File: config.mk
export PLATFORM = asap7
export DESIGN_NAME = mat_row_fetch
export DESIGN_NICKNAME = d
export VERILOG_FILES = /design/src/rtl/mat_row_fetch_pkg.sv /design/src/rtl/mat_row_fetch.sv
export SDC_FILE = /design/constraint.sdc
export NUM_CORES = 1
export LEC_CHECK = 0
export BUFFER_PORTS_ARGS = -buffer_cell BUFx2_ASAP7_75t_R
export CORE_MARGIN = 1.5
export CORE_UTILIZATION = 55
export CORNER = TC
export CTS_CLUSTER_SIZE = 40
export DETAILED_ROUTE_END_ITERATION = 12
export GPL_ROUTABILITY_DRIVEN = 0
export MAX_ROUTING_LAYER = M5
export PLACE_DENSITY = 0.93
export SYNTH_ARGS = -nofsm -noshare
export SYNTH_HDL_FRONTEND = slang
export SYNTH_SLANG_ARGS = --single-unit
File: constraint.sdc
# times in ps, capacitances in fF
create_clock -name clk -period 370 [get_ports clk]
set_input_delay 18.5 -clock clk [delete_from_list [all_inputs] [get_ports clk]]
set_output_delay 18.5 -clock clk [all_outputs]
set_load 2 [all_outputs]
File: src/rtl/mat_row_fetch_pkg.sv
// Shared definitions for mat_row_fetch: FSM state encoding, row geometry
// constants and the row-buffer byte selector.
// Latency: n/a (package). Backpressure: n/a.
package mat_row_fetch_pkg;

   localparam int BYTES_PER_ROW = 8;
   localparam int ROW_W         = 64;

   typedef enum logic [2:0] {
      IDLE,
      REQ,
      WAIT_DATA,
      PUSH,
      DONE
   } state_t;

   // Byte k of a row, most significant byte first (k=0 -> bits 63:56).
   function automatic logic [7:0] byte_sel(input logic [ROW_W-1:0] row_buf,
                                           input logic [2:0]       idx);
      return row_buf[ROW_W-1 - 8*int'(idx) -: 8];
   endfunction

endpackage

File: src/rtl/mat_row_fetch.sv
// Avalon-MM read master that fetches NUM_ROWS 64-bit matrix rows (one
// outstanding read at a time) and scatters each row, MSB byte first, into
// that row's byte FIFO.
// Latency: one read per row, plus 8 push cycles per row when no FIFO is full.
// Backpressure: honours avm_waitrequest (read/address held) and per-FIFO
// fifo_full (push stalls without loss).
// Ports: clk/reset (sync, active high); start/busy/done/error control;
// avm_* Avalon read master; fifo_wren (one-hot)/fifo_wdata/fifo_full to FIFOs.
module mat_row_fetch
   import mat_row_fetch_pkg::*;
#(
   parameter int          NUM_ROWS  = 8,
   parameter logic [31:0] BASE_ADDR = 32'd0,
   parameter int          TIMEOUT   = 64
) (
   input  logic                clk,
   input  logic                reset,
   input  logic                start,
   output logic                busy,
   output logic                done,
   output logic                error,
   output logic [31:0]         avm_address,
   output logic                avm_read,
   input  logic [ROW_W-1:0]    avm_readdata,
   input  logic                avm_readdatavalid,
   input  logic                avm_waitrequest,
   output logic [NUM_ROWS-1:0] fifo_wren,
   output logic [7:0]          fifo_wdata,
   input  logic [NUM_ROWS-1:0] fifo_full
);

   localparam int RW = (NUM_ROWS > 1) ? $clog2(NUM_ROWS) : 1;
   localparam int TW = $clog2(TIMEOUT) + 1;
   localparam logic [RW-1:0] LAST_ROW  = RW'(NUM_ROWS - 1);
   localparam logic [TW-1:0] TO_LAST   = TW'(TIMEOUT - 1);
   localparam logic [2:0]    LAST_BYTE = 3'(BYTES_PER_ROW - 1);

   state_t           state, state_nxt;
   logic [RW-1:0]    row;
   logic [2:0]       byte_idx;
   logic [TW-1:0]    tcnt;
   logic [ROW_W-1:0] row_buf;
   logic             accept;
   logic             push_wr;

   assign accept = (state == REQ) && avm_read && !avm_waitrequest;

   always_ff @(posedge clk) begin
      if (reset) begin
         state <= IDLE;
      end else begin
         state <= state_nxt;
      end
   end

   always_comb begin
      state_nxt  = state;
      busy       = (state != IDLE);
      done       = 1'b0;
      fifo_wren  = '0;
      fifo_wdata = 8'd0;
      push_wr    = 1'b0;
      case (state)
         IDLE: begin
            if (start) state_nxt = REQ;
         end
         REQ: begin
            if (accept) state_nxt = WAIT_DATA;
         end
         WAIT_DATA: begin
            // Data arriving on the last allowed cycle still wins over timeout.
            if (avm_readdatavalid)   state_nxt = PUSH;
            else if (tcnt == TO_LAST) state_nxt = DONE;
         end
         PUSH: begin
            fifo_wdata = byte_sel(row_buf, byte_idx);
            if (!fifo_full[row]) begin
               fifo_wren[row] = 1'b1;
               push_wr        = 1'b1;
               if (byte_idx == LAST_BYTE) begin
                  state_nxt = (row == LAST_ROW) ? DONE : REQ;
               end
            end
         end
         DONE: begin
            done      = 1'b1;
            state_nxt = IDLE;
         end
         default: state_nxt = IDLE;
      endcase
   end

   always_ff @(posedge clk) begin
      if (reset) begin
         error       <= 1'b0;
         row         <= '0;
         byte_idx    <= 3'd0;
         tcnt        <= '0;
         row_buf     <= '0;
         avm_read    <= 1'b0;
         avm_address <= 32'd0;
      end else begin
         if (state == IDLE && start) begin
            error       <= 1'b0;
            row         <= '0;
            avm_read    <= 1'b1;
            avm_address <= BASE_ADDR;
         end
         if (accept) begin
            avm_read <= 1'b0;
            tcnt     <= '0;
         end
         if (state == WAIT_DATA) begin
            if (avm_readdatavalid) begin
               row_buf  <= avm_readdata;
               byte_idx <= 3'd0;
            end else begin
               tcnt <= tcnt + TW'(1);
               if (tcnt == TO_LAST) error <= 1'b1;
            end
         end
         if (push_wr) begin
            byte_idx <= byte_idx + 3'd1;
            // Address is registered here so it is stable for the whole REQ.
            if (byte_idx == LAST_BYTE && row != LAST_ROW) begin
               row         <= row + RW'(1);
               avm_read    <= 1'b1;
               avm_address <= BASE_ADDR + 32'(row) + 32'd1;
            end
         end
      end
   end

endmodule

==> impl_metrics.tcl, run 1 <==
set metrics [dict create \
    synth_cell_type_count 31 \
    vdd.ir_drop.worst_uv 5150 \
    clkTransAtPathRegs_ps 14 \
    die_w_um 14.8 \
    cts_root_buf "BUFx4" \
    place_worst_setup_slack_ps 56.1 \
    synth.most_common_cell "DFFHQNx1" \
    yosys.area_share.simple 0.250 \
    yosysSeqAreaShare 0.433 \
    synth_comb_area_leader "simple AND/OR/NAND/NOR gates" \
    fin_crit_ps 359 \
    routed.top_layer "M5" \
    synthAdderAreaFrac 0 \
    grt_overflow 0 \
    synth_nets 678 \
    clockBufferDepth 2 \
    final_antenna_net_count 0 \
    wl_m3_um 955 \
    fin_nets 908 \
    h-tree-depth 4 \
    diodes 0 \
    hold_viol_final 0 \
    cp_top_family "compound AO/OA/AOI/OAI gates" \
    postLayoutCoreUtil 0.735 \
    status "complete, no violations" \
    numPortBuffers 128 \
    ys_ff_latch 114 \
    r2r-end "row_buf[34]" \
    slowest_delay_ps 69 \
    tns_ps 0 \
    grt_usage 0.134 \
    placed_area_um2 86.1 \
    drtPass1Iterations 4 \
    die-area_um2 220 \
    coreArea_um2 137 \
    crit_path_start_kind "flop" \
    avgRoutedWirePerCell_um 2.06 \
    crit_path_frequent_cell "OA211x2" \
    syn_area_per_cell_um2 0.128 \
    min_to "row_buf[8]" \
    wl_m4_um 224 \
    r2r-start "state[1]" \
    p_leak_nw 103 \
    critical_path_arrival_ps 341 \
    critPathSlowestCell "DFFHQNx2" \
    initial_core_util 0.562 \
    areaGrowthSynthToFinish_pct 30.7 \
    yosys_warnings 1 \
    synth_cells 601 \
    routed_via_density 6.96 \
    max_cap_violations 0 \
    routed_wl_um 1910 \
    io-pin-count 129 \
    vias 6464 \
    synth_flop_cell "DFFHQNx1" \
    cp-end-kind "output port" \
    die-height_um 14.8 \
    insertion_delay_ps 83 \
    setup_violations 0 \
    hpwlAfterDp_um 1200 \
    rsz0062_at_grt "false" \
    max_freq_mhz 2780 \
    place_inst 780 \
    drv_slew 0 \
    grt_pass1_vias 6091 \
    slew_headroom 0.399 \
    tightest_slew_ps 192 \
    synth_compound_area_frac 0.217 \
    hp-start "avm_readdata[8]" \
    crit_type "flop to output port" \
    final_cells 929 \
    cts_inserted_buffers 17 \
    wl_m2_um 627 \
    grt_start_max_net_pins 97 \
    synth_area_leaders "DFFHQNx1 43%, OA211x2 15%, NAND2x1 7.7%, INVx1 4.8%, OR2x2 4.0%" \
    r2r_cells 6 \
    yosys-top-cells-count "114 x DFFHQNx1, 98 x OA211x2, 84 x INVx1" \
    worstPathCellList "BUFx10 -> NAND2x1 -> OA211x2 -> OR3x1 -> OA211x2 -> BUFx2" \
    drive_gt1_frac 0.571 \
    clock-sinks 114 \
    stdcell_area_um2 100 \
    cp_num_buf_inv 2 \
    synth_top_area_frac 0.433 \
    remaining_drc_errors 0 \
    ys_async_sr_fraction 0 \
    powerDensity_mw_per_mm2 11900 \
    grt_pass1_wl_um 2880 \
    min_path_cells 4 \
    cts_tree "built" \
    timing.final.ws_setup_ps 10.7 \
    hold_class "input pin to flop" \
    cp_max_fo 36 \
    cp.required_ps 352 \
    period_share 0.971 \
    syn_area_um2 76.8 \
    synthXorXnorAreaFrac 0.00626 \
    rows 43 \
    finClkSkew_ps 5.65 \
    yosys.area.top_type "DFFHQNx1" \
    drt_iter0_drc 219 \
    rrSetupSlack_ps 38 \
]
[tightest hold or removal path, cell delays in order]
cell and delay (ps):
BUFx2 15, BUFx2 17, BUFx2 17, OA211x2 30
[power breakdown]
part	switching [W]	leakage (nW)	internal [W]
registers	0.0000315	25.4	0.000450
clock network	0.000154	7.89	0.000283
logic	0.000131	69.5	0.000146
total	0.000316	103	0.000879
[placed cells by master, fill, tap and decap left out, types with 3 or more instances in the layout]
master    instances
AND3x2           29
AND4x1            4
AOI21x1           9
AND3x1           11
INVx3             4
OR2x2            35
INVx1            84
BUFx3             8
AO32x1            5
OA211x2          98
OA21x2            7
NAND2x1          68
BUFx6f            3
NOR2x1           22
AND2x2           12
BUFx10           22
DFFHQNx1        109
BUFx2           243
DFFHQNx2          5
OR4x1             3
OR3x1            20
AO21x1           20
BUFx4f            3
[flip-flops by register name (all words and copies together) (netlist names)]
signal,cells
row_buf,64
avm_address,32
tcnt,7
byte_idx,3
row,3
state,3
avm_read,1
error,1
[worst max path at each step]
stage / startpoint / to / slack (ps) / cells past startpoint
after global routing: byte_idx[0] / fifo_wdata[1] / 2 / 6
after global placement: row[2] / avm_address[30] / 67 / 6
final: byte_idx[0] / fifo_wdata[5] / 11 / 6
after CTS: byte_idx[0] / fifo_wdata[0] / 0.2 / 6
after detailed placement: row[2] / avm_address[22] / 56 / 6
after floorplan: row[1] / avm_address[11] / 95 / 7
[logic make-up after synthesis]
kind of cell	count (synthesis)
compound gates	146
xor+xnor	3
buf+inv	128
flops	114
simple gates	210
[layer usage]
layer | vias to the layer above | global-route usage
M1 | 2486 | -
M2 | 3398 | 0.209
M3 | 494 | 0.216
M4 | 86 | 0.0344
M5 | 0 | 0.0395
M6 | 0 | -
M7 | - | -
[timing repair]
item | in CTS | in global routing
endpoints found under the setup margin | 13 | 10
hold buffers | 102 | 11
gates resized for setup | 1 | 6
pin swaps | 1 | 0
endpoints found under the hold margin | 73 | 11
setup buffers | 1 | 4
[through the flow]
| step | hold slack [ps] | power [W] |
|---|---|---|
| after global routing | -0.538 | 0.00122 |
| after detailed placement | 54.4 | 0.000737 |
| final | 2.86 | 0.00120 |
| after floorplan | 37.9 | 0.000702 |
| after global placement | 54.2 | 0.000732 |
| after CTS | 0.0358 | 0.00119 |
[area by class of cell]
class | count | area (µm²)
well taps | 86 | 2.51
multi-input cells | 359 | 36.3
flip-flops and latches | 114 | 33.3
clock buffers | 26 | 5.04
fillers | 505 | 36.3
clock inverters | 5 | 0.394
repair buffers | 255 | 19.2
inverters | 84 | 3.67
Power figures use the tool's default switching activity.
==> inputs of run 2 (changes only) <==
--- a/config.mk
+++ b/config.mk
@@ -5,15 +5,16 @@
 export SDC_FILE = /design/constraint.sdc
 export NUM_CORES = 1
 export LEC_CHECK = 0
+export ABC_AREA = 1
 export BUFFER_PORTS_ARGS = -buffer_cell BUFx2_ASAP7_75t_R
 export CORE_MARGIN = 1.5
-export CORE_UTILIZATION = 55
+export CORE_UTILIZATION = 56
 export CORNER = TC
 export CTS_CLUSTER_SIZE = 40
 export DETAILED_ROUTE_END_ITERATION = 12
 export GPL_ROUTABILITY_DRIVEN = 0
 export MAX_ROUTING_LAYER = M5
-export PLACE_DENSITY = 0.93
+export PLACE_DENSITY = 0.94
 export SYNTH_ARGS = -nofsm -noshare
 export SYNTH_HDL_FRONTEND = slang
 export SYNTH_SLANG_ARGS = --single-unit
==> run 2 against run 1 <==
  * Hold slack worse by 0.67 ps
  * Total power is 9.2% higher
  * Final cell count is 12% higher
  * Combinational power is 23% higher
  * Clock-buffer cell count is 1 higher
  * Via count is 8.8% higher
  * Largest power group unchanged
==> impl_metrics.tcl, run 2 <==
set metrics [dict create \
    syn_area_per_cell_um2 0.129 \
    place_worst_setup_slack_ps 38.7 \
    groute.layer.m3.usage 0.241 \
    avgRoutedWirePerCell_um 2.06 \
    rows 44 \
    grt_overflow 0 \
    drtPass1Iterations 4 \
    grt_start_max_net_pins 75 \
    period_share 0.974 \
    p_leak_nw 107 \
    fin_crit_ps 360 \
    die-height_um 15.1 \
    worstPathCellList "BUFx6f -> BUFx3 -> NAND2x2 -> INVx1 -> OAI21x1 -> NAND3x1 -> AOI21x1 -> NAND2x2 -> NOR2x1 -> BUFx2" \
    cts_tree "built" \
    routed_wl_um 2140 \
    hpwlAfterDp_um 1290 \
    insertion_delay_ps 83 \
    clockBufferDepth 2 \
    ys_async_sr_fraction 0 \
    crit_path_start_kind "flop" \
    final.fill_count 579 \
    largest_register_ffs 64 \
    die-area_um2 228 \
    tightest_slew_ps 144 \
    setup_violations 0 \
    cp_num_cells 10 \
    vdd.ir_drop.worst_uv 3620 \
    r2r_cells 12 \
    synth_area_leaders "DFFHQNx1 41%, NAND2x1 11%, OA211x2 6.8%, NOR2x1 4.6%, OA21x2 4.4%" \
    placed_area_um2 91.9 \
    initial_core_util 0.573 \
    areaGrowthSynthToFinish_pct 36.0 \
    m4_usage 0.0289 \
    grt_use_m2 0.210 \
    ys_ff_latch 114 \
    remaining_drc_errors 0 \
    grt_usage 0.144 \
    cp-end-kind "output port" \
    yosys.area.top_type "DFFHQNx1" \
    synth_top_area_frac 0.406 \
    cp.required_ps 352 \
    crit_type "flop to output port" \
    max_cap_violations 0 \
    synth.most_common_cell "DFFHQNx1" \
    final_cells 1036 \
    drt_iter0_drc 179 \
    syn_area_um2 81.9 \
    status "complete, no violations" \
    cp_num_buf_inv 4 \
    yosys_warnings 1 \
    numPortBuffers 128 \
    layout_commonest_cell "BUFx2" \
    vias 7036 \
    min_path_cells 6 \
    clock-sinks 114 \
    crit_path_frequent_cell "NAND2x2" \
    cp_max_fo 5 \
    cts_inserted_buffers 17 \
    yosysSeqAreaShare 0.406 \
    hold_class "input pin to flop" \
    drive_gt1_frac 0.504 \
    synth_flop_cell "DFFHQNx1" \
    diodes 0 \
    coreArea_um2 143 \
    max_freq_mhz 2780 \
    synth_cell_type_count 29 \
    yosys-top-cells-count "114 x DFFHQNx1, 101 x NAND2x1, 78 x INVx1" \
    final_cell_mix "299 x BUFx2, 112 x DFFHQNx1, 100 x NAND2x1" \
    routed_via_density 6.79 \
    h-tree-depth 4 \
    multi_input_area_um2 41.6 \
    powerDensity_mw_per_mm2 11700 \
    seq_area_um2 33.3 \
    tns_ps 0 \
    reg.largest.list "row_buf: 64 flops, avm_address: 32 flops, tcnt: 7 flops" \
    die_w_um 15.1 \
    cp_top_family "buffers and inverters" \
    clkTransAtPathRegs_ps 14 \
    top_usage_layer "M3" \
    io-pin-count 129 \
    final_antenna_net_count 0 \
    critical_path_arrival_ps 342 \
    synth_nets 711 \
    synth_cells 634 \
    grt_pass1_vias 6801 \
    regMostFlops "row_buf" \
    timing.final.ws_setup_ps 9.66 \
    critPathSlowestCell "DFFHQNx1" \
    total_power_w 0.00131 \
    hold_viol_final 0 \
    slowest_delay_ps 59 \
    drv_slew 0 \
    grt_pass1_wl_um 3250 \
    stdcell_area_um2 111 \
    cts_root_buf "BUFx4" \
    fin_nets 1013 \
    slew_headroom 0.550 \
    finClkSkew_ps 4.47 \
    place_inst 824 \
]
## run 2: changes by cell type in the layout (fill, tap and decap cells not counted), moves of 10 or more
cell      before  now
AND3x2        29    0
AO21x1        20   40
AOI21x1        9   19
AOI221x1       0   16
BUFx2        243  299
BUFx3          8   20
NAND2x1       68  100
NOR2x1        22   42
NOR2x2         1   13
OA211x2       98   48
OA21x2         7   35
OAI21x1        2   14
OR2x2         35    4
## run 2: final timing paths
check | slack [ps] | startpoint | end
worst max-delay path | 10 | row[0] | fifo_wren[3]
worst max register to register | 24 | row[0] | avm_address[19]
worst min-delay path | 2 | avm_waitrequest | state[1]
worst min register to register | 68 | tcnt[1] | tcnt[1]
## run 2: cell families after synthesis
| family | share of synthesized area |
|---|---|
| simple gates | 0.254 |
| buf+inv | 0.0879 |
| compound gates | 0.252 |
| flops | 0.406 |
## run 2: area by class of cell
class                   instances  share of cell area
inverters                      81              0.0331
well taps                      88              0.0230
multi-input cells             397               0.373
repair buffers                325               0.220
clock buffers                  27              0.0500
clock inverters                 4             0.00262
flip-flops and latches        114               0.299
## run 2: routing by layer
layer,part of all wire,wire [µm]
M2,0.31,666
M3,0.52,1120
M4,0.090,193
M5,0.073,157
M6,0,0
M7,0,0
## run 2: per-stage QoR
stage | hold slack [ps] | utilization
4_1_cts | 0.0191 | 0.765
2_1_floorplan | 37.9 | -
3_5_place_dp | 54.4 | 0.642
5_1_grt | -0.734 | 0.779
6_report | 2.18 | 0.779
3_3_place_gp | 54.2 | 0.642
## run 2: repair_timing
action / CTS / global route
hold buffers: 148 / 21
gates resized for setup: 10 / 4
endpoints found under the setup margin: 13 / 12
hold endpoints to repair: 79 / 21
gates cloned: 0 / 1
pin swaps: 1 / 3
setup buffers: 8 / 4
## run 2: tightest hold or removal path, delay by kind of cell
kind,cells,cell delay (ps)
buffers and inverters,1,13
AND/OR/NAND/NOR,4,59
AO/OA/AOI/OAI,1,7
## run 2: report_power, final
| group | leakage [nW] | switching, W | internal [W] |
|---|---|---|---|
| registers | 25.2 | 0.0000339 | 0.000458 |
| clock network | 8.65 | 0.000156 | 0.000315 |
| logic | 73.6 | 0.000183 | 0.000159 |
| total | 107 | 0.000373 | 0.000932 |
==> inputs of run 3 (changes only) <==
==> constraint.sdc (replaced) <==
# times in ps, capacitances in fF
create_clock -name clk -period 370 [get_ports clk]
set_input_delay 18.5 -clock clk [delete_from_list [all_inputs] [get_ports clk]]
set_output_delay 18.5 -clock clk [all_outputs]
set_load 5 [all_outputs]
==> run 3 against run 2 <==
  * Clock-buffer cell count stayed put
  * Clock skew increased by 0.18 ps
  * Largest cell class unchanged
  * Total power rose by 4.6%
  * Hold slack improved by 0.32 ps
  * Maximum frequency decreased by 4.3%
  * Highest routed layer unchanged
  * Sequential cell count stayed put
  * Sequential power about the same
  * Utilization up 0.43 points
  * First-iteration DRC count shrank 1.1%
  * The flow now finishes with violations (setup timing)
  * Critical endpoint is now fifo_wren[0]
  * Die area stayed put
  * Largest power group is now clock
==> impl_metrics.tcl, run 3 (synthesis gave the netlist of run 2 again) <==
set metrics [dict create \
    status "complete, but fails checks" \
    violations "setup timing" \
    insertion_delay_ps 83 \
    max_cap_violations 0 \
    tightest_slew_ps 178 \
    cp-end-kind "output port" \
    grt_start_max_net_pins 82 \
    cp.required_ps 352 \
    hpwlAfterDp_um 1290 \
    layout_commonest_cell "BUFx2" \
    cp_max_fo 6 \
    vdd.ir_drop.worst_uv 4860 \
    areaGrowthSynthToFinish_pct 36.8 \
    cts_root_buf "BUFx4" \
    regMostFlops "row_buf" \
    hold_ws_ps 2.51 \
    rsz0062_at_grt "true" \
    cts_tree "built" \
    critical_path_arrival_ps 358 \
    rows 44 \
    coreArea_um2 143 \
    io-pin-count 129 \
    diodes 0 \
    drt_iter0_drc 177 \
    max_freq_mhz 2650 \
    placed_area_um2 91.6 \
    largest_register_ffs 64 \
    final_cell_mix "287 x BUFx2, 112 x DFFHQNx1, 100 x NAND2x1" \
    drtPass1Iterations 4 \
    final.fill_count 558 \
    crit_path_start_kind "flop" \
    fin_crit_ps 377 \
    grt_pass1_vias 6640 \
    final_antenna_net_count 0 \
    reg.largest.list "row_buf: 64 flops, avm_address: 32 flops, tcnt: 7 flops" \
    tns_ps -20.1 \
    stdcell_area_um2 112 \
    crit_type "flop to output port" \
    routed_via_density 6.82 \
    remaining_drc_errors 0 \
    die-height_um 15.1 \
    die-area_um2 228 \
    setup_violations 5 \
    hold_class "input pin to flop" \
    fin_nets 1008 \
    drive_gt1_frac 0.504 \
    die_w_um 15.1 \
    cts_inserted_buffers 17 \
    avgRoutedWirePerCell_um 2.15 \
    grt_pass1_wl_um 3270 \
    clkTransAtPathRegs_ps 15 \
    period_share 1.02 \
    grt_overflow 0 \
    powerDensity_mw_per_mm2 12200 \
    initial_core_util 0.573 \
    drv_slew 0 \
    total_power_w 0.00137 \
    routed_wl_um 2220 \
    slew_headroom 0.444 \
    vias 7035 \
    clock-sinks 114 \
    hold_viol_final 0 \
    h-tree-depth 4 \
    p_leak_nw 109 \
    finClkSkew_ps 4.66 \
    grt_usage 0.144 \
    postLayoutCoreUtil 0.783 \
    timing.final.ws_setup_ps -6.66 \
    numPortBuffers 128 \
    clockBufferDepth 2 \
]
==> run 3: cell types whose count changed in the layout (fill, tap and decap cells not counted) <==
cell,change
BUFx2,-12
BUFx3,+5
BUFx24,+2
INVx1,-2
INVx2,+2
INVx3,-1
INVx5,+1
INVx6,+1
==> run 3: power breakdown <==
group          switching, W  internal [W]  leakage [nW]  total (W)
combinational      0.000189      0.000154          73.4   0.000343
sequential        0.0000342      0.000458          25.2   0.000492
clock              0.000166      0.000364          10.1   0.000530
total              0.000389      0.000976           109    0.00137
==> run 3: what timing repair did <==
| action | 4_1_cts | 5_1_grt |
|---|---|---|
| gates resized for setup | 8 | 12 |
| gates cloned | 0 | 0 |
| setup buffers | 10 | 4 |
| setup endpoints to repair | 14 | 11 |
| hold endpoints to repair | 78 | 31 |
| pin swaps | 3 | 7 |
| hold buffers | 134 | 31 |
==> run 3: area by class of cell <==
class,count,area (µm²),area share
Multi-Input combinational cell,397,41.6,0.371
Sequential cell,114,33.3,0.297
Tap cell,88,2.57,0.0229
Inverter,81,3.72,0.0332
Clock buffer,27,6.25,0.0558
Timing Repair Buffer,320,24.2,0.216
Clock inverter,5,0.437,0.00390
==> run 3: worst max-delay path, cell delays in order, from the launching register on <==
cell	delay (ps)
DFFHQNx2	74
BUFx6f	28
BUFx6f	20
AND2x2	22
OAI21x1	15
NAND3x1	16
AOI21x1	21
BUFx6f	24
NAND2x2	12
NOR2x1	14
BUFx3	25
==> run 3: worst paths after layout <==
check                   start         endpoint  slack [ps]  depth (start not counted)
max                    row[0]     fifo_wren[0]          -7                         10
min          avm_readdata[48]      row_buf[48]           3                          4
max reg2reg            row[0]  avm_address[19]          34                         11
min reg2reg           tcnt[1]          tcnt[1]          68                          2
==> run 3: layer usage <==
metal / global-route usage / part of all wire / wire, µm
M7: - / 0 / 0
M4: 0.0317 / 0.091 / 203
M5: 0.0424 / 0.063 / 139
M6: - / 0 / 0
M2: 0.216 / 0.32 / 705
M3: 0.245 / 0.53 / 1170
==> run 3: per-stage QoR <==
step / cells / worst slack, ps
after floorplan: 634 / 61.6
after global routing: 1032 / -16.4
after detailed placement: 821 / 11.4
after global placement: 821 / 23.6
after CTS: 997 / 1.71
final: 1032 / -6.66
